$ cat config.mk
export PLATFORM = ihp-sg13g2
export DESIGN_NAME = uart_rx
export DESIGN_NICKNAME = d
export VERILOG_FILES = /design/src/rtl/uart_defs.sv /design/src/rtl/bit_timer.sv /design/src/rtl/uart_rx.sv
export SDC_FILE = /design/constraint.sdc
export NUM_CORES = 1
export LEC_CHECK = 0
export ABC_AREA = 1
export BUFFER_PORTS_ARGS = -buffer_cell sg13g2_buf_2
export CORE_MARGIN = 25
export CORE_UTILIZATION = 58
export CTS_CLUSTER_DIAMETER = 150
export DETAILED_ROUTE_END_ITERATION = 10
export GPL_TIMING_DRIVEN = 1
export PLACE_DENSITY = 0.89
export SYNTH_ARGS = -nofsm -noshare
export SYNTH_HDL_FRONTEND = slang
export SYNTH_HIERARCHICAL = 1
export SYNTH_SLANG_ARGS = --single-unit
$ cat constraint.sdc
create_clock -name clk -period 1.5 [get_ports clk]
set_clock_uncertainty 0.2 [all_clocks]
set_input_delay 0.15 -clock clk [delete_from_list [all_inputs] [get_ports clk]]
set_output_delay 0.15 -clock clk [all_outputs]
set_load 0.02 [all_outputs]
$ cat src/rtl/uart_defs.sv
// ============================================================================
//  Module      : uart_defs (package)
//  Description : Shared definitions for the UART receiver and transmitter:
//                3-bit state encodings and default frame timing.
//  Revision    : 1.0 - initial release
// ============================================================================
`default_nettype none

package uart_defs;

  // Default timing: system clocks per serial bit, and data bits per frame
  localparam int DEF_CLKS_PER_BIT = 16;
  localparam int DEF_DATA_BITS    = 8;

  // Receiver/transmitter state encodings
  localparam logic [2:0] ST_IDLE   = 3'd0;
  localparam logic [2:0] ST_START  = 3'd1;
  localparam logic [2:0] ST_DATA   = 3'd2;
  localparam logic [2:0] ST_PARITY = 3'd3;
  localparam logic [2:0] ST_STOP   = 3'd4;

endpackage

`default_nettype wire

$ cat src/rtl/bit_timer.sv
// ============================================================================
//  Module      : bit_timer
//  Description : Free-running bit-period counter. Counts 0..CLKS_PER_BIT-1,
//                flags the half-bit point and the end of a bit period, and
//                restarts from zero whenever clr is asserted.
//  Revision    : 1.0 - initial release
// ============================================================================
`default_nettype none

module bit_timer #(
  parameter int CLKS_PER_BIT = 16
) (
  input  logic clk,
  input  logic rst,
  input  logic clr,
  output logic half,
  output logic full
);

  localparam int CW = $clog2(CLKS_PER_BIT);

  logic [CW-1:0] cnt;

  // Counter: cleared on request, wraps at the end of each bit period
  always_ff @(posedge clk) begin
    if (rst || clr) begin
      cnt <= '0;
    end else if (full) begin
      cnt <= '0;
    end else begin
      cnt <= cnt + 1'b1;
    end
  end

  assign half = (cnt == CW'(CLKS_PER_BIT / 2 - 1));
  assign full = (cnt == CW'(CLKS_PER_BIT - 1));

endmodule

`default_nettype wire

$ cat src/rtl/uart_rx.sv
// ============================================================================
//  Module      : uart_rx
//  Description : Oversampling serial receiver for start + DATA_BITS (+ even
//                parity) + stop frames. Rejects start-bit glitches, checks
//                the stop bit and strobes each good byte with a one-cycle
//                valid pulse.
//                Optional feature macro: UART_RX_PARITY_EN (adds even parity
//                bit, PARITY state and the parity_err output).
//  Revision    : 1.0 - initial release
// ============================================================================
`default_nettype none

module uart_rx
  import uart_defs::*;
#(
  parameter int CLKS_PER_BIT = DEF_CLKS_PER_BIT,
  parameter int DATA_BITS    = DEF_DATA_BITS
) (
  input  logic                 clk,
  input  logic                 rst,
  input  logic                 rxd,
  output logic [DATA_BITS-1:0] data,
  output logic                 valid,
  output logic                 frame_err,
`ifdef UART_RX_PARITY_EN
  output logic                 parity_err,
`endif
  output logic                 busy
);

  localparam int IDX_W = $clog2(DATA_BITS);

  logic                 sync1;
  logic                 rs;
  logic [2:0]           state;
  logic [2:0]           next_state;
  logic [IDX_W-1:0]     idx;
  logic [DATA_BITS-1:0] shreg;
  logic                 timer_clr;
  logic                 half;
  logic                 full;
  logic                 last_bit;
  logic                 bit_sample;
  logic                 stop_sample;
`ifdef UART_RX_PARITY_EN
  logic                 par_bit;
  logic                 par_sample;
  logic                 par_ok;
`endif

  bit_timer #(
    .CLKS_PER_BIT (CLKS_PER_BIT)
  ) u_bit_timer (
    .clk  (clk),
    .rst  (rst),
    .clr  (timer_clr),
    .half (half),
    .full (full)
  );

  // Two-flop synchronizer; idle-high reset so reset never looks like a start bit
  always_ff @(posedge clk) begin
    if (rst) begin
      sync1 <= 1'b1;
      rs    <= 1'b1;
    end else begin
      sync1 <= rxd;
      rs    <= sync1;
    end
  end

  // State register
  always_ff @(posedge clk) begin
    if (rst) begin
      state <= ST_IDLE;
    end else begin
      state <= next_state;
    end
  end

  assign last_bit = (idx == IDX_W'(DATA_BITS - 1));

  // Next-state logic
  always_comb begin
    next_state = state;
    case (state)
      ST_IDLE:  if (!rs) next_state = ST_START;
      ST_START: if (half) next_state = rs ? ST_IDLE : ST_DATA;
`ifdef UART_RX_PARITY_EN
      ST_DATA:   if (full && last_bit) next_state = ST_PARITY;
      ST_PARITY: if (full) next_state = ST_STOP;
`else
      ST_DATA:   if (full && last_bit) next_state = ST_STOP;
`endif
      ST_STOP:  if (full) next_state = ST_IDLE;
      default:  next_state = ST_IDLE;
    endcase
  end

  // FSM outputs: the timer restarts on every state change and idles at zero
  always_comb begin
    busy        = (state != ST_IDLE);
    timer_clr   = (state == ST_IDLE) || (next_state != state);
    bit_sample  = (state == ST_DATA) && full;
    stop_sample = (state == ST_STOP) && full;
`ifdef UART_RX_PARITY_EN
    par_sample  = (state == ST_PARITY) && full;
    par_ok      = ~(^shreg ^ par_bit);
`endif
  end

  // Datapath: shift register, bit index and registered result strobes
  always_ff @(posedge clk) begin
    if (rst) begin
      idx        <= '0;
      shreg      <= '0;
      data       <= '0;
      valid      <= 1'b0;
      frame_err  <= 1'b0;
`ifdef UART_RX_PARITY_EN
      par_bit    <= 1'b0;
      parity_err <= 1'b0;
`endif
    end else begin
      valid      <= 1'b0;
      frame_err  <= 1'b0;
`ifdef UART_RX_PARITY_EN
      parity_err <= 1'b0;
      if (par_sample) par_bit <= rs;
`endif
      if (state != ST_DATA) begin
        idx <= '0;
      end else if (full) begin
        idx <= idx + 1'b1;
      end
      if (bit_sample) begin
        shreg <= {rs, shreg[DATA_BITS-1:1]};
      end
      if (stop_sample) begin
        // A bad stop bit outranks a parity mismatch
        if (!rs) begin
          frame_err <= 1'b1;
`ifdef UART_RX_PARITY_EN
        end else if (!par_ok) begin
          parity_err <= 1'b1;
`endif
        end else begin
          data  <= shreg;
          valid <= 1'b1;
        end
      end
    end
  end

endmodule

`default_nettype wire

$ cat ihp-sg13g2_excerpts/config.mk
# Some lines of ihp-sg13g2/config.mk
# A value set with ?= is a default, which the design's own settings replace.
export DONT_USE_CELLS += \
sg13g2_lgcp_1 \
sg13g2_sighold \
sg13g2_slgcp_1 \
sg13g2_dfrbp_2
export MIN_ROUTING_LAYER    ?= Metal2
export MAX_ROUTING_LAYER    ?= Metal5
$ cat ihp-sg13g2_excerpts/tech.lef
# Some lines of ihp-sg13g2/lef/sg13g2_tech.lef
LAYER Metal1
  TYPE ROUTING ;
  DIRECTION HORIZONTAL ;
  PITCH 0.42 ;
  WIDTH 0.16 ;
END Metal1
LAYER Metal2
  TYPE ROUTING ;
  DIRECTION VERTICAL ;
  PITCH 0.48 ;
  WIDTH 0.20 ;
END Metal2
LAYER Metal3
  TYPE ROUTING ;
  DIRECTION HORIZONTAL ;
  PITCH 0.42 ;
  WIDTH 0.20 ;
END Metal3
LAYER Metal4
  TYPE ROUTING ;
  DIRECTION VERTICAL ;
  PITCH 0.48 ;
  WIDTH 0.20 ;
END Metal4
LAYER Metal5
  TYPE ROUTING ;
  DIRECTION HORIZONTAL ;
  PITCH 0.42 ;
  WIDTH 0.20 ;
END Metal5
# Some lines of ihp-sg13g2/lef/sg13g2_stdcell.lef
SITE CoreSite
  CLASS CORE ;
  SIZE 0.48 BY 3.78 ;
END CoreSite
$ cat ihp-sg13g2_excerpts/setRC.tcl
# Some lines of ihp-sg13g2/setRC.tcl
# Resistance in kohm and capacitance in pF, per um of wire. Final timing uses extracted values instead.
set_layer_rc -layer Metal2 -resistance 2.53519E-03 -capacitance 1.69121E-04
set_layer_rc -layer Metal3 -resistance 1.54329E-03 -capacitance 1.82832E-04
set_layer_rc -layer Metal4 -resistance 6.31424E-04 -capacitance 1.66454E-04
set_layer_rc -layer Metal5 -resistance 6.84051E-04 -capacitance 8.57431E-05
set_wire_rc -signal -resistance 2.07259E-03 -capacitance 1.73072E-04
set_wire_rc -clock -resistance 2.48603E-03 -capacitance 1.44812E-04
$ cat ihp-sg13g2_excerpts/cells.lib
/* Excerpt of the cell library that the flow read, with its values unchanged. Cells: for some kinds
   of gate, the type with the most total area after synthesis. It also covers part of the worst
   setup path after synthesis. Delay tables are given for some arcs of that path. The other tables
   are samples, cut to their first index points. Everything else is left out. */
/* ihp-sg13g2/lib/sg13g2_stdcell_typ_1p20V_25C.lib */
library (sg13g2_stdcell_typ_1p20V_25C) {
  delay_model : table_lookup;
  capacitive_load_unit (1,pf);
  leakage_power_unit : "1pW";
  time_unit : "1ns";
  voltage_unit : "1V";
  input_threshold_pct_fall : 50;
  input_threshold_pct_rise : 50;
  nom_temperature : 25;
  nom_voltage : 1.2;
  output_threshold_pct_fall : 50;
  output_threshold_pct_rise : 50;
  slew_lower_threshold_pct_fall : 20;
  slew_lower_threshold_pct_rise : 20;
  slew_upper_threshold_pct_fall : 80;
  slew_upper_threshold_pct_rise : 80;
  operating_conditions (sg13g2_stdcell_typ_1p20V_25C) {
    process : 1;
    temperature : 25;
    voltage : 1.2;
  }
  lu_table_template (TIMING_DELAY_7x7ds1) {
    variable_1 : input_net_transition;
    variable_2 : total_output_net_capacitance;
  }
  power_lut_template (passive_POWER_7x1ds1) {
    variable_1 : input_transition_time;
  }
  cell (sg13g2_dfrbpq_1) {
    area : 48.9888;
    cell_leakage_power : 510.516;
    pin (Q) {
      direction : "output";
      function : "IQ";
      timing () {
        related_pin : "CLK";
        timing_sense : non_unate;
        timing_type : rising_edge;
        cell_rise (TIMING_DELAY_7x7ds1) {
          index_1 ("0.0186, 0.0966, 0.174, 0.3294, 0.6408, 1.263, 2.5074");
          index_2 ("0.001, 0.0234, 0.039, 0.0648, 0.108, 0.18, 0.3");
          values ( \
            "0.156312, 0.221556, 0.264872, 0.336742, 0.456284, 0.655461, 0.98727", \
            "0.193883, 0.259702, 0.303134, 0.374646, 0.494267, 0.693571, 1.02603", \
            "0.219552, 0.28525, 0.328671, 0.400172, 0.519756, 0.718981, 1.05283", \
            "0.258003, 0.323679, 0.367198, 0.438686, 0.558207, 0.75734, 1.0894", \
            "0.313349, 0.378983, 0.422406, 0.494019, 0.613563, 0.812697, 1.14462", \
            "0.389671, 0.455303, 0.498808, 0.570266, 0.689911, 0.889149, 1.22102", \
            "0.492522, 0.55849, 0.601935, 0.673454, 0.793027, 0.992345, 1.32417" \
          );
        }
      }
    }
    pin (CLK) {
      direction : "input";
      capacitance : 0.00276968;
      internal_power () {
        rise_power (passive_POWER_7x1ds1) {
          index_1 ("0.0186, 0.0966");
          values ( \
            "0.0110468, 0.0106605" \
          );
        }
      }
    }
    pin (D) {
      direction : "input";
      capacitance : 0.00141962;
    }
    pin (RESET_B) {
      direction : "input";
      capacitance : 0.00508666;
    }
    ff (IQ,IQN) {
      clear : "RESET_B'";
      clocked_on : "CLK";
      next_state : "D";
    }
  }
  cell (sg13g2_inv_4) {
    area : 10.8864;
    pin (Y) {
      direction : "output";
      function : "!(A)";
      timing () {
        related_pin : "A";
        timing_sense : negative_unate;
        timing_type : combinational;
        cell_fall (TIMING_DELAY_7x7ds1) {
          index_1 ("0.0186, 0.0966, 0.174, 0.3294, 0.6408, 1.263, 2.5074");
          index_2 ("0.001, 0.0936, 0.156, 0.2592, 0.432, 0.72, 1.2");
          values ( \
            "0.0162646, 0.0721143, 0.106943, 0.164463, 0.260761, 0.421334, 0.688736", \
            "0.0319803, 0.117677, 0.155566, 0.214491, 0.310953, 0.471342, 0.73874", \
            "0.0399339, 0.151627, 0.196367, 0.260684, 0.359729, 0.520436, 0.787565", \
            "0.0498548, 0.202455, 0.260076, 0.338028, 0.4494, 0.616963, 0.884761", \
            "0.0632911, 0.277363, 0.355427, 0.458509, 0.59727, 0.791468, 1.07765", \
            "0.0809626, 0.381209, 0.492814, 0.63427, 0.822692, 1.06998, 1.41155", \
            "0.10351, 0.516585, 0.67809, 0.883321, 1.14304, 1.48649, 1.93155" \
          );
        }
      }
    }
    pin (A) {
      direction : "input";
      capacitance : 0.0112211;
    }
  }
  cell (sg13g2_nand2_1) {
    area : 7.2576;
    cell_leakage_power : 81.2456;
    pin (Y) {
      direction : "output";
      function : "!(A*B)";
    }
    pin (A) {
      direction : "input";
      capacitance : 0.00288593;
    }
    pin (B) {
      direction : "input";
      capacitance : 0.00297812;
    }
  }
  cell (sg13g2_nand3_1) {
    area : 9.072;
    pin (Y) {
      direction : "output";
      function : "!(A*B*C)";
      timing () {
        related_pin : "A";
        timing_sense : negative_unate;
        timing_type : combinational;
        cell_fall (TIMING_DELAY_7x7ds1) {
          index_1 ("0.0186, 0.0966, 0.174, 0.3294, 0.6408, 1.263, 2.5074");
          index_2 ("0.001, 0.0234, 0.039, 0.0648, 0.108, 0.18, 0.3");
          values ( \
            "0.0439296, 0.180243, 0.273306, 0.426913, 0.684112, 1.11264, 1.82685", \
            "0.0694206, 0.217081, 0.310674, 0.464647, 0.722055, 1.15111, 1.86538", \
            "0.0856332, 0.252329, 0.347774, 0.502035, 0.759518, 1.18809, 1.90242", \
            "0.108146, 0.311207, 0.416124, 0.575859, 0.834069, 1.2623, 1.97746", \
            "0.140848, 0.401689, 0.527262, 0.708536, 0.98259, 1.41476, 2.12781", \
            "0.187646, 0.531913, 0.692326, 0.915855, 1.23504, 1.70455, 2.43509", \
            "0.254861, 0.712685, 0.926169, 1.21319, 1.61689, 2.17871, 2.99382" \
          );
        }
      }
    }
    pin (A) {
      direction : "input";
      capacitance : 0.00287977;
    }
    pin (B) {
      direction : "input";
      capacitance : 0.00300949;
    }
    pin (C) {
      direction : "input";
      capacitance : 0.00297917;
    }
  }
  cell (sg13g2_nor2_1) {
    area : 7.2576;
    cell_leakage_power : 82.9235;
    pin (Y) {
      direction : "output";
      function : "!(A+B)";
    }
    pin (A) {
      direction : "input";
      capacitance : 0.00304068;
    }
    pin (B) {
      direction : "input";
      capacitance : 0.00291906;
    }
  }
}
**Cells and area after synthesis, for the excerpt's cell types**

Instances and area:

| library cell | number | area of all instances (um^2) |
|---|---|---|
| dfrbpq_1 | 30 | 1469.7 |
| nand2_1 | 27 | 196.0 |
| nor2_1 | 27 | 196.0 |
| nand3_1 | 4 | 36.3 |
| inv_4 | 2 | 21.8 |
| types not in the excerpt (14) | 85 | 711.2 |
| all cells | 175 | 2630.9 |

**Cell delays on the worst setup path before layout**

Ideal clock, no wire load.

- Kind: reg-to-reg
- Clock arrival at the launching flip-flop: 0.0000 ns

Arcs:

| library cell | pins | edges | slew at the input (ns) | output load (pF) | arc delay (ns) | arrival at the output (ns) |
|---|---|---|---|---|---|---|
| dfrbpq_1 | CLK to Q | rise to rise | 0.0000 | 0.0174 | 0.1952 | 0.1952 |
| nand3_1 | A to Y | rise to fall | 0.0803 | 0.0112 | 0.1299 | 0.3251 |
| nor2_2 | B to Y | fall to rise | 0.1213 | 0.0174 | 0.1188 | 0.4439 |
| inv_1 | A to Y | rise to fall | 0.1030 | 0.0117 | 0.0788 | 0.5227 |
| nor3_2 | A to Y | fall to rise | 0.0568 | 0.0354 | 0.2365 | 0.7592 |
| inv_4 | A to Y | rise to fall | 0.2536 | 0.0228 | 0.0762 | 0.8354 |
| nor2_1 | B to Y | fall to rise | 0.0580 | 0.0030 | 0.0592 | 0.8946 |
| nor3_1 | C to Y | rise to fall | 0.0516 | 0.0014 | 0.0350 | 0.9296 |

- Arrival time: 0.9296 ns
- Required time: 1.1744 ns
- Setup slack: 0.2448 ns

==> summary.txt <==
STA
  • Max-fanout violation count: 0
  • Fmax: approximately 700 MHz
  • Tcrit/Tclk final: 0.935
  • Rel. slew slack: 0.926
  • Final-report max-slew violation count: 0
  • Worst slew pin tran: between 0.15 and 0.2 ns
  • Setup slack after layout: between 0.09 and 0.1 ns
  • Final setup vio count: 0
  • Fin crit period: approximately 1.4 ns
  • Final Hold Fails: 0
  • Hold slack: between 0.08 and 0.09 ns

Detailed routing
  • DRC errors left: 0
  • Per-cell routed wire length: around 18 um
  • DR top layer: Metal4
  • WL Metal4: approximately 170 um
  • DRT Pass-1 Iters: 4
  • Metal3 WL: 1760 um
  • Vias per cell: between 5 and 6
  • Routed vias: ~1,200
  • Total Wirelength: 4170 um
  • Post-DRT Antenna Nets: 0
  • DRT Metal2 WL: around 2200 um
  • Initial DRC Count: 91

Synth
  • Post-synthesis mux area share: 0
  • Number of distinct library cells after synthesis: 19
  • Synthesis Warnings: 4
  • Post-synthesis simple-gate area fraction: 0.325
  • Largest family of logic cells by synthesized area: simple AND/OR/NAND/NOR gates
  • Number of synthesized register bits: 30
  • Mapped Cells: 175
  • Sequential area share after synthesis: 0.559
  • XOR/XNOR Fraction of Synth Area: 0.00552
  • Post-synthesis compound-gate area fraction: 0.0310
  • Syn_area_per_cell: approximately 15 um2
  • Post-Syn Area: roughly 0.0026 mm2

Die
  • Initial Utilization: 0.614
  • Num ports: 14
  • Die ar.: ~0.014 mm2
  • Chip height: 117 um
  • Die X: around 120 um
  • CORE AREA: between 0.004 and 0.005 mm2
  • Std cell rows: 17
  • N_taps: 0

Place
  • Final Wtd Congestion: around 0.50
  • Place WS: 0.0382 ns
  • DP HPWL: ~3300 um
  • I/O Buffers: 13

Setup path
  • Slowest CP cell: dfrbpq_2
  • Worst Path Arrival: between 1 and 1.5 ns
  • Crit path max fanout: 8
  • Max incr delay on CP: around 0.22 ns
  • Crit path launch type: register
  • Crit path buf inv count: 3
  • Worst path required time: 1.41 ns
  • Element type at the critical path end: register
  • Critical path type: reg -> reg
  • CP Cell Sequence: nand3_1 > nor2_2 > inv_1 > nor3_2 > buf_4 > inv_4 > nor2_1 > nor3_1
  • Crit-path leading delay family: simple AND/OR/NAND/NOR gates

Finish
  • Commonest cells after routing, fill and taps aside: 30 x tiehi, 28 x dfrbpq_1, 27 x inv_1, 27 x nor2_1, 26 x nand2_1
  • Commonest non-fill, non-tap cell in the layout: tiehi
  • Ratio of cells with drive above 1 in the final layout: 0.145
  • # diodes: 0
  • Nets: approximately 240
  • P&R area growth vs syn: 19.0%

Clock tree
  • # clock sinks: 30
  • H-tree Lvls: 3
  • Root buf cell: buf_2
  • Worst-Skew Late Latency: 0.23 ns
  • Clock transition at the registers of the reported paths: around 0.050 ns
  • TritonCTS clock tree: done
  • Num CTS Buffers: 9
  • Clk buf depth: 2

Global routing
  • Remaining global-route overflow: 0
  • Initial antenna violation count: 0
  • Largest net degree at the start of global routing: 9
  • First-pass GRT wire length: approximately 6800 um
  • Overall Global Routing Usage: 0.0446
  • Vias in the first global route: ~1,200

Run
  • Max-Cap Viols: 0

Hold path
  • Tightest Hold Check Type: reg -> reg

Pwr
  • Total Power: roughly 1.4 mW
  • PD cells: 449 mW/mm2
  • Peak supply drop: about 2.4 mV
  • Leak: between 80 and 90 nW

Run status
  • Outcome: complete, no violations
-- area by class of cell --
cell class,count,area (um2)
sequential,30,1470
multi-input combinational,111,954
tie,30,218
fill,181,1160
clock buffer,9,81.6
inverter,27,158
timing repair buffer,25,234
clock inverter,2,10.9
-- metrics by stage --
| stage | cell area (um2) | instances | TNS, ns | util |
|---|---|---|---|---|
| global placement | 2970 | 218 | 0 | 0.692 |
| floorplan | 2830 | 203 | 0 | - |
| finish | 3130 | 234 | 0 | 0.730 |
| CTS | 3090 | 231 | 0 | 0.721 |
| global route | 3130 | 234 | -0.101 | 0.730 |
| detailed placement | 2970 | 218 | 0 | 0.692 |
-- logic make-up (layout without fill, tap and decap cells) --
kind of cell              after synthesis  in the layout
buffers and inverters                  32             63
DFF                                    30             30
AOI/OAI and AO/OA                       9              9
other                                   2             30
xor gates and xnor gates                1              1
and+or+nand+nor                       101            101
-- Yosys cell counts --
cell | instances | area, um2
nand2_1 | 27 | 196
a21oi_1 | 8 | 72.6
nand2_2 | 1 | 10.9
buf_2 | 1 | 9.07
buf_1 | 4 | 29.0
nand4_1 | 10 | 109
nand3_1 | 4 | 36.3
nand2b_1 | 4 | 36.3
nor2b_1 | 11 | 99.8
nor3_2 | 2 | 32.7
nor2_2 | 1 | 10.9
inv_4 | 2 | 21.8
inv_1 | 25 | 136
nor3_1 | 14 | 127
o21ai_1 | 1 | 9.07
tiehi | 2 | 14.5
xnor2_1 | 1 | 14.5
nor2_1 | 27 | 196
dfrbpq_1 | 30 | 1470
-- metal layers --
layer	global-route usage	vias to the layer above
Metal1	-	660
Metal2	0.116	528
Metal3	0.0679	45
Metal4	0	0
Metal5	0	-
-- worst reg2reg max path, stage by stage, from the launching register on --
cell and delay [ns]:
dfrbpq_2 0.22, nand3_1 0.17, nor2_2 0.17, inv_1 0.11, nor3_2 0.12, buf_4 0.14
inv_4 0.05, nor2_1 0.08, nor3_1 0.04
-- report_power, final --
part	total [mW]	internal, mW	switching [mW]
clock network	0.291	0.121	0.169
logic	0.0317	0.00962	0.0221
registers	1.08	1.08	0.00372
total	1.40	1.21	0.195
-- state kept, by name (all words and copies together), names as in the netlist --
register and flops:
rs 1, data 8, shreg 8, valid 1, idx 3, state 3
u_bit_timer/cnt 4, frame_err 1, sync1 1
-- final timing paths --
kind,start,end,slack (ns),cells past startpoint
worst min register to register,sync1$_SDFF_PP1_,rs$_SDFF_PP1_,0.08,1
worst max-delay path,u_bit_timer/cnt[0]$_SDFF_PP0_,shreg[0]$_SDFFE_PP0P_,0.1,8
worst min-delay path,sync1$_SDFF_PP1_,rs$_SDFF_PP1_,0.08,1
worst max register to register,u_bit_timer/cnt[0]$_SDFF_PP0_,shreg[0]$_SDFFE_PP0P_,0.1,8
-- timing repair --
item	4_1_cts	5_1_grt
hold buffers	2	0
gates resized for setup	0	6
endpoints found under the hold margin	7	0
endpoints found under the setup margin	0	20
setup buffers	0	3
Power figures use the tool's default switching activity.
